$ cat src/rtl/factory_test_pkg.sv
// Shared definitions for the second-generation factory test tile.
//
// Contents:
//   mode_e               - encodings of the ui_in[2:1] mode field
//   UI_*                 - bit positions of the control fields in ui_in
//   LFSR_TAPS_8..32      - maximal-length Galois (right-shifting) tap masks
//   default_lfsr_taps()  - picks the matching default tap mask for a width
package factory_test_pkg;

    typedef enum logic [1:0] {
        MODE_LOOP  = 2'd0,
        MODE_COUNT = 2'd1,
        MODE_LFSR  = 2'd2,
        MODE_SHIFT = 2'd3
    } mode_e;

    // Control field positions inside ui_in
    localparam int UI_OE_EN     = 0;
    localparam int UI_MODE_LO   = 1;
    localparam int UI_MODE_HI   = 2;
    localparam int UI_DIR_SDATA = 3;
    localparam int UI_LOAD      = 4;
    localparam int UI_PRESC_LO  = 5;
    localparam int UI_PRESC_HI  = 7;

    // Galois masks: MSB set, taps listed as polynomial exponents
    localparam logic [7:0]  LFSR_TAPS_8  = 8'hB8;          // 8,6,5,4
    localparam logic [15:0] LFSR_TAPS_16 = 16'hB400;       // 16,14,13,11
    localparam logic [23:0] LFSR_TAPS_24 = 24'hE10000;     // 24,23,22,17
    localparam logic [31:0] LFSR_TAPS_32 = 32'h80200003;   // 32,22,2,1

    // Default tap mask for a register width; widths without a table entry
    // fall back to the 8-bit mask and must be overridden by the user.
    function automatic logic [31:0] default_lfsr_taps(input int width);
        logic [31:0] taps;
        case (width)
            16:      taps = 32'(LFSR_TAPS_16);
            24:      taps = 32'(LFSR_TAPS_24);
            32:      taps = LFSR_TAPS_32;
            default: taps = 32'(LFSR_TAPS_8);
        endcase
        return taps;
    endfunction

endpackage

$ cat src/rtl/tt_reset_sync.sv
// Reset synchroniser: asserts asynchronously, deasserts synchronously.
// Reusable by any tile project that needs a clean internal reset.
//
// Parameters:
//   STAGES      - number of flops in the chain (1..4); rst_sync_n rises
//                 STAGES rising clock edges after rst_n rises
// Ports:
//   clk         - clock
//   rst_n       - raw asynchronous active-low reset
//   rst_sync_n  - synchronised active-low reset
module tt_reset_sync #(
    parameter int STAGES = 2
) (
    input  logic clk,
    input  logic rst_n,
    output logic rst_sync_n
);

    logic [STAGES-1:0] sync_reg;
    logic [STAGES-1:0] sync_next;

    // Constant one enters stage 0 and ripples toward the output
    genvar gi;
    generate
        for (gi = 0; gi < STAGES; gi++) begin : g_stage
            if (gi == 0) begin : g_first
                assign sync_next[gi] = 1'b1;
            end else begin : g_rest
                assign sync_next[gi] = sync_reg[gi-1];
            end
        end
    endgenerate

    always_ff @(posedge clk or negedge rst_n) begin
        if (!rst_n) begin
            sync_reg <= '0;
        end else begin
            sync_reg <= sync_next;
        end
    end

    assign rst_sync_n = sync_reg[STAGES-1];

endmodule

$ cat src/rtl/factory_test_gen2.sv
// Second-generation factory test user module for the mux tile.
// Selects between pin loopback, an up/down counter, a Galois LFSR and a
// serial shift register, each advancing at a programmable prescaled rate
// and loadable from the bidirectional pins.
//
// Parameters:
//   CNT_WIDTH   - width of the counter, LFSR and shift register (8..32)
//   LFSR_TAPS   - Galois feedback mask, bit CNT_WIDTH-1 must be set
//   SYNC_STAGES - depth of the reset deassertion synchroniser (1..4)
// Ports:
//   clk, rst_n  - clock and asynchronous active-low reset
//   ena         - tile powered indicator (not used)
//   ui_in       - [0] oe_en, [2:1] mode, [3] dir/sdata, [4] load,
//                 [7:5] prescale exponent P
//   uo_out      - observation byte
//   uio_in      - bidirectional pin inputs (load data, loopback source)
//   uio_out     - bidirectional pin outputs
//   uio_oe      - bidirectional pin drive enables (1 = drive)
module factory_test_gen2
    import factory_test_pkg::*;
#(
    parameter int                   CNT_WIDTH   = 8,
    parameter logic [CNT_WIDTH-1:0] LFSR_TAPS   = CNT_WIDTH'(default_lfsr_taps(CNT_WIDTH)),
    parameter int                   SYNC_STAGES = 2
) (
    input  logic       clk,
    input  logic       rst_n,
    input  logic       ena,
    input  logic [7:0] ui_in,
    output logic [7:0] uo_out,
    input  logic [7:0] uio_in,
    output logic [7:0] uio_out,
    output logic [7:0] uio_oe
);

    // ------------------------------------------------------------------
    // Control field decode
    // ------------------------------------------------------------------
    mode_e       mode;
    logic        oe_en;
    logic        dir_sdata;
    logic        load;
    logic [2:0]  presc_exp;

    assign mode      = mode_e'(ui_in[UI_MODE_HI:UI_MODE_LO]);
    assign oe_en     = ui_in[UI_OE_EN];
    assign dir_sdata = ui_in[UI_DIR_SDATA];
    assign load      = ui_in[UI_LOAD];
    assign presc_exp = ui_in[UI_PRESC_HI:UI_PRESC_LO];

    logic unused_ena;
    assign unused_ena = ena;

    // ------------------------------------------------------------------
    // Internal reset
    // ------------------------------------------------------------------
    logic rst_sync_n;
    logic rst_i;

    tt_reset_sync #(
        .STAGES (SYNC_STAGES)
    ) u_reset_sync (
        .clk        (clk),
        .rst_n      (rst_n),
        .rst_sync_n (rst_sync_n)
    );

    assign rst_i = ~rst_sync_n;

    // ------------------------------------------------------------------
    // Prescaler: tick when the low P bits are all ones. With P = 0 the
    // mask is empty, so the compare is always true and every cycle ticks.
    // ------------------------------------------------------------------
    logic [7:0] prescaler_reg;
    logic [7:0] prescaler_next;
    logic [7:0] presc_mask;
    logic       tick;

    assign presc_mask     = (8'd1 << presc_exp) - 8'd1;
    assign tick           = ((prescaler_reg & presc_mask) == presc_mask);
    assign prescaler_next = prescaler_reg + 8'd1;

    // ------------------------------------------------------------------
    // Mode registers: only the selected one moves, load beats tick
    // ------------------------------------------------------------------
    logic [CNT_WIDTH-1:0] cnt_reg,   cnt_next;
    logic [CNT_WIDTH-1:0] lfsr_reg,  lfsr_next;
    logic [CNT_WIDTH-1:0] shreg_reg, shreg_next;
    logic [CNT_WIDTH-1:0] load_val;

    assign load_val = CNT_WIDTH'(uio_in);

    always_comb begin
        cnt_next   = cnt_reg;
        lfsr_next  = lfsr_reg;
        shreg_next = shreg_reg;
        case (mode)
            MODE_COUNT: begin
                if (load) begin
                    cnt_next = load_val;
                end else if (tick) begin
                    cnt_next = dir_sdata ? cnt_reg - 1'b1 : cnt_reg + 1'b1;
                end
            end
            MODE_LFSR: begin
                if (load) begin
                    // An all-zero state would lock the LFSR forever
                    lfsr_next = (uio_in == 8'd0) ? CNT_WIDTH'(1) : load_val;
                end else if (tick) begin
                    lfsr_next = (lfsr_reg >> 1) ^ (lfsr_reg[0] ? LFSR_TAPS : '0);
                end
            end
            MODE_SHIFT: begin
                if (load) begin
                    shreg_next = load_val;
                end else if (tick) begin
                    shreg_next = {shreg_reg[CNT_WIDTH-2:0], dir_sdata};
                end
            end
            default: begin
                // Loopback holds all state
            end
        endcase
    end

    always_ff @(posedge clk or negedge rst_sync_n) begin
        if (!rst_sync_n) begin
            prescaler_reg <= '0;
            cnt_reg       <= '0;
            lfsr_reg      <= CNT_WIDTH'(1);
            shreg_reg     <= '0;
        end else begin
            prescaler_reg <= prescaler_next;
            cnt_reg       <= cnt_next;
            lfsr_reg      <= lfsr_next;
            shreg_reg     <= shreg_next;
        end
    end

    // ------------------------------------------------------------------
    // Output mux
    // ------------------------------------------------------------------
    logic [CNT_WIDTH-1:0] sel_reg;

    always_comb begin
        case (mode)
            MODE_LFSR:  sel_reg = lfsr_reg;
            MODE_SHIFT: sel_reg = shreg_reg;
            default:    sel_reg = cnt_reg;
        endcase
    end

    always_comb begin
        // Raw rst_n (not rst_i) makes uo_out transparent the moment the
        // reset pin goes low, which is what the IO continuity check wants.
        if (!rst_n) begin
            uo_out = ui_in;
        end else if (mode == MODE_LOOP) begin
            uo_out = uio_in;
        end else begin
            uo_out = sel_reg[7:0];
        end

        if (rst_i) begin
            uio_out = 8'd0;
        end else if (mode == MODE_LOOP) begin
            uio_out = ui_in;
        end else begin
            uio_out = sel_reg[CNT_WIDTH-1 -: 8];
        end

        // Loading reads the pins, so never fight the external driver then
        uio_oe = (!rst_i && oe_en && !load) ? 8'hFF : 8'h00;
    end

endmodule

$ cat config.mk
export PLATFORM = asap7
export DESIGN_NAME = factory_test_gen2
export DESIGN_NICKNAME = d
export VERILOG_FILES = /design/src/rtl/factory_test_pkg.sv /design/src/rtl/tt_reset_sync.sv /design/src/rtl/factory_test_gen2.sv
export SDC_FILE = /design/constraint.sdc
export NUM_CORES = 1
export LEC_CHECK = 0
export ABC_AREA = 1
export BUFFER_PORTS_ARGS = -buffer_cell BUFx2_ASAP7_75t_R
export CORE_UTILIZATION = 50
export CORNER = WC
export DETAILED_ROUTE_END_ITERATION = 16
export PLACE_DENSITY = 0.81
export SETUP_SLACK_MARGIN = 30.0
export SLEW_MARGIN = 20
export SYNTH_ARGS = -nofsm -noshare
export SYNTH_HDL_FRONTEND = slang
export SYNTH_SLANG_ARGS = --single-unit
$ cat constraint.sdc
# times in ps, capacitances in fF
create_clock -name clk -period 970 [get_ports clk]
set_input_delay 0 -clock clk [delete_from_list [all_inputs] [get_ports clk]]
set_output_delay 0 -clock clk [all_outputs]
set_load 0.5 [all_outputs]
==> results of run 1 <==
[cell families after synthesis]
logic type | share of synthesized area
AO/OA/AOI/OAI | 0.274
XOR/XNOR | 0.0645
adder cells (fa/ha/maj) | 0.00483
buffers and inverters | 0.109
flip-flops | 0.296
other | 0.00104
AND/OR/NAND/NOR | 0.251
[final cells by class]
cell class | count | area, sq um
clock buffer | 8 | 0.846
tie | 34 | 1.49
tap | 66 | 1.92
timing repair buffer | 56 | 4.08
multi-input combinational | 220 | 25.1
inverter | 50 | 2.23
fill | 431 | 33.2
sequential | 33 | 12.5
[worst max-delay path, stage by stage (launching register included)]
cell and delay, ps:
DFFASRHQNx1 128, NOR2x2 40, NAND2x2 27, AOI21x1 24
AOI21x1 18, OAI21x1 35, BUFx2 118, AOI21x1 39
AOI21x1 26, BUFx2 31
[metrics by stage]
stage / setup WS (ps) / utilization
floorplan: 520 / -
global placement: 478 / 0.572
detailed placement: 471 / 0.572
CTS: 450 / 0.592
global route: 431 / 0.592
finish: 451 / 0.592
[power groups by stage]
stage / logic [W] / clock network [W] / registers [W]
finish: 0.0000539 / 0.0000224 / 0.0000383
global route: 0.0000566 / 0.0000236 / 0.0000387
CTS: 0.0000537 / 0.0000226 / 0.0000383
detailed placement: 0.0000529 / 0 / 0.0000390
global placement: 0.0000520 / 0 / 0.0000389
floorplan: 0.0000468 / 0 / 0.0000377
[worst max-delay path by stage]
stage / endpoint / slack [ps] / from / cells past startpoint
final: cnt_reg[6] / 451 / prescaler_reg[0] / 9
after global routing: cnt_reg[6] / 431 / prescaler_reg[0] / 9
after CTS: cnt_reg[6] / 450 / prescaler_reg[0] / 9
after detailed placement: lfsr_reg[6] / 471 / prescaler_reg[0] / 8
after global placement: lfsr_reg[0] / 478 / prescaler_reg[0] / 8
after floorplan: uio_oe[1] / 520 / u_reset_sync.sync_reg[1] / 4
[per-layer routing]
| metal | GRT usage | part of all wire |
|---|---|---|
| M2 | 0.197 | 0.35 |
| M3 | 0.180 | 0.50 |
| M4 | 0.0273 | 0.12 |
| M5 | 0.0270 | 0.031 |
| M6 | 0 | 0 |
| M7 | 0 | 0 |
[placed cells by master, fill, tap and decap left out, drive strengths merged]
master,count
AND2,13
AND3,3
AND4,2
AO21,20
AO32,8
AOI21,24
AOI22,8
BUF,64
DFFASRHQN,33
FA,1
INV,50
NAND2,36
NAND3,19
NOR2,12
OA21,15
OAI21,29
OR2,2
OR3,11
TIEHI,34
XNOR2,3
XOR2,14
==> metrics, run 1 <==
result of the run complete, no violations; vias in the first global route ~2,900; Routed M2 length 310 um; most frequent cell after synthesis INVx1; clock transition at the registers of the reported paths 48 ps; mean cell area of the mapped netlist roughly 0.13 sq um; Seq pwr share 0.334; capture endpoint of the worst hold path cnt_reg[5]; number of buffers inserted to repair setup after CTS 0; crit path kind reg -> reg; post-detailed-placement half-perimeter wirelength 688 um; depth of the worst register-to-register path 9; Routability Congestion 0.582; worst-skew pair later-pin latency 79 ps; antenna diode count 0; Cell Area, Synth between 40 and 50 sq um; Async SR Flop Fraction 1.00; die width 11.2 um; Synth top cells by count 48 x INVx1, 33 x DFFASRHQNx1, 31 x NAND2x1, 29 x OAI21x1, 24 x AOI21x1; Post-Route Skew 8.69 ps; area share of the largest cell type after synthesis 0.296; total wire length after detailed routing approximately 900 um; Clock Path Buffers 2; Syn Inst Count ~330; die outline height 11.2 um; M3 wire len 437 um; clock share of power 0.195; design internal power 0.0000682 W; DRC violations left 0; M4 WL post-DR 102 um; Max-Cap Viols 0; total number of H-tree levels 2; number of port buffers between 40 and 50; final cell count without fillers between 400 and 500; TritonCTS clock tree done; clock net sink count 33; first-pass GRT wire length 1.41 mm; number of buffers inserted during clock tree synthesis 5; reg-to-reg endpoint cnt_reg[6]; switching share of total power 0.401; number of placed I/O pins 43; final layout net count 420; achievable frequency 1930 MHz; fraction of final layout cells with drive strength greater than 1 0.302; Cell Rows 33; count of cells along the worst hold path 4; sum of internal, switching and leakage power 0.000115 W; YS warnings 1; Min Hold Slack 2.86 ps; Vias 3,134; 1st-pass router iterations 3; Min-Delay Startpoint ui_in[4]; ratio of final minimum period to clock period 0.535; Critical Path AT 566 ps; sequential share of the synthesized area 0.296; starting density of the core 0.519; Resize count post-CTS 0; post-route cell area 48.2 sq um; ratio of total power to cell area 2380 nW/um^2; Area Overhead vs Synth 14.0%; Post-DRT Antenna Nets 0; Final Slew Violations 0; number of violations reported at the end of detailed-routing iteration 0 36; unrepaired setup endpoints after global routing false; cells taking the most area after synthesis DFFASRHQNx1 30%, OAI21x1 8.0%, NAND3x1 6.8%; count of hold buffers inserted by post-cts repair 11; setup TNS 0 ps; area of the die 125 sq um; maximum number of pins on one net before global-route repair 24; sort of element at the end of the critical path register; static leakage 442 nW; peak ir drop on the vdd network 657 uV; startpoint kind of the worst setup timing path register; total gr overflow 0; mean routed wirelength per cell 1.88 um; global routing usage summed across all routing layers 0.0886; number of unique standard cell types used by synthesis 30; Core Box Area 81.3 sq um; clock root buffer BUFx2; cell count after placement 448; count of state elements after synthesis 33; top cell type by total area after synthesis DFFASRHQNx1; Top FF cell, synth DFFASRHQNx1; via/cell ratio 6.71; crit path max fanout 19; beginning of the worst register-to-register path prescaler_reg[0]; class of the tightest hold or removal check in -> reg; setup slack on the worst flop-to-flop path around 450 ps; relative slew slack 0.234; data required time of the critical path between 1000 and 1500 ps; fraction of power consumed by combinational cells 0.470; shortest period the worst path allows 519 ps; switching pwr approximately 0.000046 W; Placed Area 46.5 sq um; hold violation total from the final report 0; endpoints failing setup 0; pin slew with the least headroom to its limit about 250 ps
(Power assumes the default switching activity.)
==> inputs of run 2 (changes only) <==
--- a/config.mk
+++ b/config.mk
@@ -10,7 +10,7 @@
 export CORE_UTILIZATION = 50
 export CORNER = WC
 export DETAILED_ROUTE_END_ITERATION = 16
-export PLACE_DENSITY = 0.81
+export PLACE_DENSITY = 0.84
 export SETUP_SLACK_MARGIN = 30.0
 export SLEW_MARGIN = 20
 export SYNTH_ARGS = -nofsm -noshare
==> constraint.sdc (replaced) <==
# times in ps, capacitances in fF
create_clock -name clk -period 455 [get_ports clk]
set_input_delay 0 -clock clk [delete_from_list [all_inputs] [get_ports clk]]
set_output_delay 0 -clock clk [all_outputs]
set_load 0.5 [all_outputs]
==> run 2 against run 1 <==
Via count up 3.4%. Hold slack worse by 0.32 ps. Die area unchanged. Clock-buffer cell count down 1. Power up 120%. Clock skew up 0.64 ps. Largest cell class unchanged. Critical path depth up 1.
==> metrics, run 2 (synthesis results as in run 1) <==
maximum number of pins on one net before global-route repair 24 (unchanged); total wire length after detailed routing 907 um (+3.3%); data required time of the critical path 506 ps (-512 ps); reg-to-reg endpoint cnt_reg[5]; number of buffers inserted during clock tree synthesis 5 (unchanged); endpoints failing setup 0 (unchanged); achievable frequency 2340 MHz (+21%); first-pass GRT wire length 1.43 mm (+2.0%); Area Overhead vs Synth 20.1%; vias in the first global route 3,046 (+3.4%); setup ws final 28.1 ps (-423 ps); number of violations reported at the end of detailed-routing iteration 0 80 (+120%); Clock Path Buffers 2 (unchanged); Routed M2 length 314 um (+1.3%); fraction of final layout cells with drive strength greater than 1 0.343 (+0.0410); unrepaired setup endpoints after global routing true; class of the tightest hold or removal check in -> reg; mean routed wirelength per cell 1.84 um (-1.9%); setup slack on the worst flop-to-flop path 28 ps (-423 ps); Vias 3,239 (+3.4%); via/cell ratio 6.58 (-1.9%); post-detailed-placement half-perimeter wirelength 694 um (+0.97%); beginning of the worst register-to-register path prescaler_reg[0]; total number of H-tree levels 2 (unchanged); post-placement setup slack 25.7 ps (-445 ps); most common library cell in the layout ignoring fill and taps BUFx2; crit path kind reg -> reg; antenna diode count 0 (unchanged); Critical Path AT 478 ps (-89 ps); die width 11.2 um (unchanged); crit path max fanout 4 (-15); starting density of the core 0.519 (unchanged); sort of element at the end of the critical path register; result of the run complete, no violations; number of placed I/O pins 43 (unchanged); final layout net count 445 (+6.0%); Post-Route Skew 9.33 ps (+0.643 ps); startpoint kind of the worst setup timing path register; clock root buffer BUFx2; DRC violations left 0 (unchanged); pin slew with the least headroom to its limit 194 ps (-51.7 ps); Routability Congestion 0.547 (-6.0%); Core Box Area 81.3 sq um (unchanged); peak ir drop on the vdd network 1310 uV (+99%); number of port buffers 41 (unchanged); TritonCTS clock tree done; static leakage 495 nW (+12%); setup TNS 0 ps (unchanged); clock transition at the registers of the reported paths 55 ps (+7 ps); M4 WL post-DR 92 um (-9.8%); Final Slew Violations 0 (unchanged); leading cell types in the layout, fill and taps excluded 73 x BUFx2, 47 x INVx1, 34 x TIEHIx1, 33 x DFFASRHQNx1, 31 x NAND2x1; Max-Cap Viols 0 (unchanged); area of the die 125 sq um (unchanged); depth of the worst register-to-register path 10 (+1); ratio of total power to cell area 4930 nW/um^2 (+110%); M3 wire len 480 um (+9.8%); clock net sink count 33 (unchanged); die outline height 11.2 um (unchanged); 1st-pass router iterations 4 (+1); Post-DRT Antenna Nets 0 (unchanged); Min-Delay Startpoint ui_in[4]; shortest period the worst path allows 427 ps (-91.6 ps); hold violation total from the final report 0 (unchanged); count of cells along the worst hold path 3 (-1); global routing usage summed across all routing layers 0.0896 (+0.00106); total gr overflow 0 (unchanged); relative slew slack 0.395 (+0.162); ratio of final minimum period to clock period 0.938 (+0.404); worst-skew pair later-pin latency 80 ps (about the same); capture endpoint of the worst hold path cnt_reg[0]; Cell Rows 33 (unchanged)
## run 2: cell count changes in the layout (fill, tap and decap cells not counted), sizes merged
| cell | previous run | this run |
|---|---|---|
| BUF | 64 | 88 |
| INV | 50 | 51 |
## run 2: how the worst max path moves through the flow
stage | startpoint | to | slack (ps) | depth (start not counted)
2_1_floorplan | prescaler_reg[0] | cnt_reg[4] | 57 | 9
3_3_place_gp | prescaler_reg[1] | cnt_reg[6] | 35 | 8
3_5_place_dp | prescaler_reg[1] | cnt_reg[7] | 26 | 8
4_1_cts | prescaler_reg[0] | cnt_reg[6] | 34 | 9
5_1_grt | prescaler_reg[0] | cnt_reg[5] | 12 | 10
6_report | prescaler_reg[0] | cnt_reg[5] | 28 | 10
## run 2: routing by layer
layer	vias up	track usage	part of all wire
M1	1230	-	-
M2	1757	0.196	0.35
M3	229	0.194	0.53
M4	23	0.0253	0.10
M5	0	0.0182	0.021
M6	0	0	0
M7	-	0	0
## run 2: layout make-up
type / count / area (sq um)
multi-input combinational: 220 / 25.1
timing repair buffer: 81 / 6.63
clock buffer: 7 / 0.773
fill: 407 / 30.6
clock inverter: 1 / 0.0875
sequential: 33 / 12.5
inverter: 50 / 2.23
tie: 34 / 1.49
tap: 66 / 1.92
## run 2: what timing repair did
action | CTS | global route
setup buffers | 7 | 8
hold endpoints to repair | 8 | 0
pin swaps | 1 | 3
gates resized for setup | 0 | 6
cloned | 0 | 3
setup endpoints to repair | 20 | 23
hold buffers | 12 | 0
## run 2: stage by stage
stage	hold slack [ps]	std cells	power [W]	area, sq um	util
floorplan	-28.2	360	0.000180	43.7	-
global placement	2.68	454	0.000194	47.0	0.578
detailed placement	3.15	454	0.000197	47.0	0.578
CTS	0.367	481	0.000247	49.5	0.609
global route	1.64	492	0.000258	50.7	0.624
finish	2.54	492	0.000250	50.7	0.624
## run 2: critical path: stages (launching register included)
cell and delay, ps:
DFFASRHQNx1 117, NOR2x2 35, BUFx3 35, NOR2x1 15
OA21x2 40, OAI21x1 23, BUFx3 33, NAND2x2 18
BUFx6f 32, BUFx2 30, OAI21x1 17
## run 2: where the power goes
group | internal (W) | switching [W] | total, W
sequential | 0.0000683 | 0.0000122 | 0.0000806
clock | 0.0000241 | 0.0000243 | 0.0000484
combinational | 0.0000557 | 0.0000649 | 0.000121
==> inputs of run 3 (changes only) <==
--- a/config.mk
+++ b/config.mk
@@ -11,7 +11,7 @@
 export CORNER = WC
 export DETAILED_ROUTE_END_ITERATION = 16
 export PLACE_DENSITY = 0.84
-export SETUP_SLACK_MARGIN = 30.0
+export SETUP_SLACK_MARGIN = 10.0
 export SLEW_MARGIN = 20
 export SYNTH_ARGS = -nofsm -noshare
 export SYNTH_HDL_FRONTEND = slang
==> run 3 against run 2 <==
Clock skew fell by 0.68 ps. Clock-buffer cell count did not move. Maximum frequency rose by 0.57%. Register-to-register slack improved by 2 ps. Via count fell by 4.2%.
==> metrics, run 3 (synthesis results as in run 1) <==
worst-skew pair later-pin latency 79 ps (about the same); hold violation total from the final report 0 (unchanged); number of port buffers 41 (unchanged); Routability Congestion 0.547 (unchanged); shortest period the worst path allows 425 ps (-2.42 ps); number of buffers inserted during clock tree synthesis 5 (unchanged); vias in the first global route 2,998 (-1.6%); final cell count without fillers 481 (-2.2%); Critical Path AT 498 ps (+20 ps); unrepaired setup endpoints after global routing false; pin slew with the least headroom to its limit 200 ps (+6.39 ps); capture endpoint of the worst hold path cnt_reg[1]; peak ir drop on the vdd network 1370 uV (+5.1%); most common library cell in the layout ignoring fill and taps BUFx2; antenna diode count 0 (unchanged); cell count after placement 454 (unchanged); slowest cell on the critical path DFFASRHQNx1; M4 WL post-DR 83 um (-9.8%); first-pass GRT wire length 1.39 mm (-2.9%); Min Hold Slack 3.94 ps (+1.40 ps); depth of the worst register-to-register path 7 (-3); mean routed wirelength per cell 1.79 um (-2.9%); total gr overflow 0 (unchanged); Post-DRT Antenna Nets 0 (unchanged); CP Depth 7 (-3); area of the die 125 sq um (unchanged); cell type group with the largest total delay on the critical path compound AO/OA/AOI/OAI gates; final layout net count 434 (-2.5%); data required time of the critical path 529 ps (+23 ps); class of the tightest hold or removal check in -> reg; count of cells along the worst hold path 5 (+2); global routing usage summed across all routing layers 0.0869 (-0.00275); Post-Route Skew 8.65 ps (-0.682 ps); startpoint kind of the worst setup timing path register; number of buffer and inverter instances along the worst setup path 2 (-2); Clock Path Buffers 2 (unchanged); Routed M2 length 300 um (-4.5%); die outline height 11.2 um (unchanged); DRC violations left 0 (unchanged); 1st-pass router iterations 4 (unchanged); setup TNS 0 ps (unchanged); die width 11.2 um (unchanged); Filler cells 416 (+2.2%); total number of H-tree levels 2 (unchanged); Max-Cap Viols 0 (unchanged); Seq pwr share 0.327 (+0.005); maximum number of pins on one net before global-route repair 24 (unchanged); clock root buffer BUFx2; leading cell types in the layout, fill and taps excluded 71 x BUFx2, 47 x INVx1, 34 x TIEHIx1, 33 x DFFASRHQNx1, 31 x NAND2x1; Core Box Area 81.3 sq um (unchanged); reg-to-reg endpoint shreg_reg[6]; fraction of final layout cells with drive strength greater than 1 0.325 (-0.0174); switching share of total power 0.405 (about the same); static leakage 466 nW (-5.9%); number of placed I/O pins 43 (unchanged); achievable frequency 2360 MHz (+0.57%); clock net sink count 33 (unchanged); beginning of the worst register-to-register path prescaler_reg[0]; post-detailed-placement half-perimeter wirelength 694 um (unchanged); ratio of total power to cell area 4990 nW/um^2 (+1.2%); M3 wire len 456 um (-5.0%); starting density of the core 0.519 (unchanged); fraction of power consumed by combinational cells 0.479 (-0.005); peak per-stage delay on the critical path 116 ps (about the same); endpoints failing setup 0 (unchanged); relative slew slack 0.375 (-0.0200); switching pwr 0.0000999 W (-1.4%); Vias 3,103 (-4.2%); setup slack on the worst flop-to-flop path 30 ps (+2 ps); sequence of cells on the critical path BUFx2 > OA21x2 > OA21x2 > OAI21x1 > BUFx6f > AND2x4 > OAI21x1; Resize count post-CTS 0 (unchanged); ratio of final minimum period to clock period 0.933 (-0.00533); number of violations reported at the end of detailed-routing iteration 0 73 (-8.8%); design internal power 0.000146 W (-1.3%); crit path kind reg -> reg; Min-Delay Startpoint uio_in[1]; via/cell ratio 6.45 (-2.0%); result of the run complete, no violations; total wire length after detailed routing 861 um (-5.1%); Cell Rows 33 (unchanged); sort of element at the end of the critical path register; TritonCTS clock tree done; crit path max fanout 19 (+15); clock share of power 0.194 (about the same); clock transition at the registers of the reported paths 54 ps (about the same); Area Overhead vs Synth 17.0%; Final Slew Violations 0 (unchanged)
==> run 3: metrics by stage <==
stage,setup WS [ps],utilization,total power (W),area (sq um)
global route,10.8,0.608,0.000256,49.4
CTS,14.2,0.600,0.000246,48.8
floorplan,56.8,-,0.000180,43.7
detailed placement,25.7,0.578,0.000197,47.0
global placement,35.1,0.578,0.000194,47.0
finish,30.5,0.608,0.000247,49.4
==> run 3: layout make-up <==
cell class	count	area, sq um	share of cell area
inverters	50	2.23	0.0451
repair buffers	70	5.34	0.108
flip-flops and latches	33	12.5	0.253
multi-input cells	220	25.1	0.507
clock inverters	1	0.0875	0.00177
tie cells	34	1.49	0.0301
clock buffers	7	0.773	0.0156
well taps	66	1.92	0.0389
==> run 3: timing repair <==
item,CTS,global route
setup endpoints to repair,0,21
setup buffers,0,7
hold buffers,12,0
endpoints found under the hold margin,8,0
==> run 3: per-layer routing <==
layer  vias to the layer above  GRT usage  part of all wire
M6                           0          0                 0
M5                           0     0.0189             0.023
M4                          23     0.0253             0.096
M2                        1686      0.189              0.35
M3                         186      0.187              0.53
M7                           -          0                 0
M1                        1208          -                 -
==> run 3: worst max path at each step <==
stage                     slack, ps              from           end
final                            30  prescaler_reg[0]  shreg_reg[6]
after global routing             11  prescaler_reg[0]   lfsr_reg[2]
after CTS                        14  prescaler_reg[1]    cnt_reg[7]
after detailed placement         26  prescaler_reg[1]    cnt_reg[7]
after global placement           35  prescaler_reg[1]    cnt_reg[6]
after floorplan                  57  prescaler_reg[0]    cnt_reg[4]
==> run 3: worst register-to-register path, stage delays in order, from the launching register on <==
cell and delay (ps):
DFFASRHQNx1 116, BUFx2 47, OA21x2 37, OA21x2 37, OAI21x1 36, BUFx6f 59
AND2x4 66, OAI21x1 20
==> run 3: power by group through the flow <==
stage / clock, W / sequential, W / combinational (W)
final: 0.0000479 / 0.0000806 / 0.000118
after global placement: 0 / 0.0000819 / 0.000112
after detailed placement: 0 / 0.0000821 / 0.000115
after global routing: 0.0000509 / 0.0000814 / 0.000124
after floorplan: 0 / 0.0000803 / 0.0000994
after CTS: 0.0000485 / 0.0000805 / 0.000117
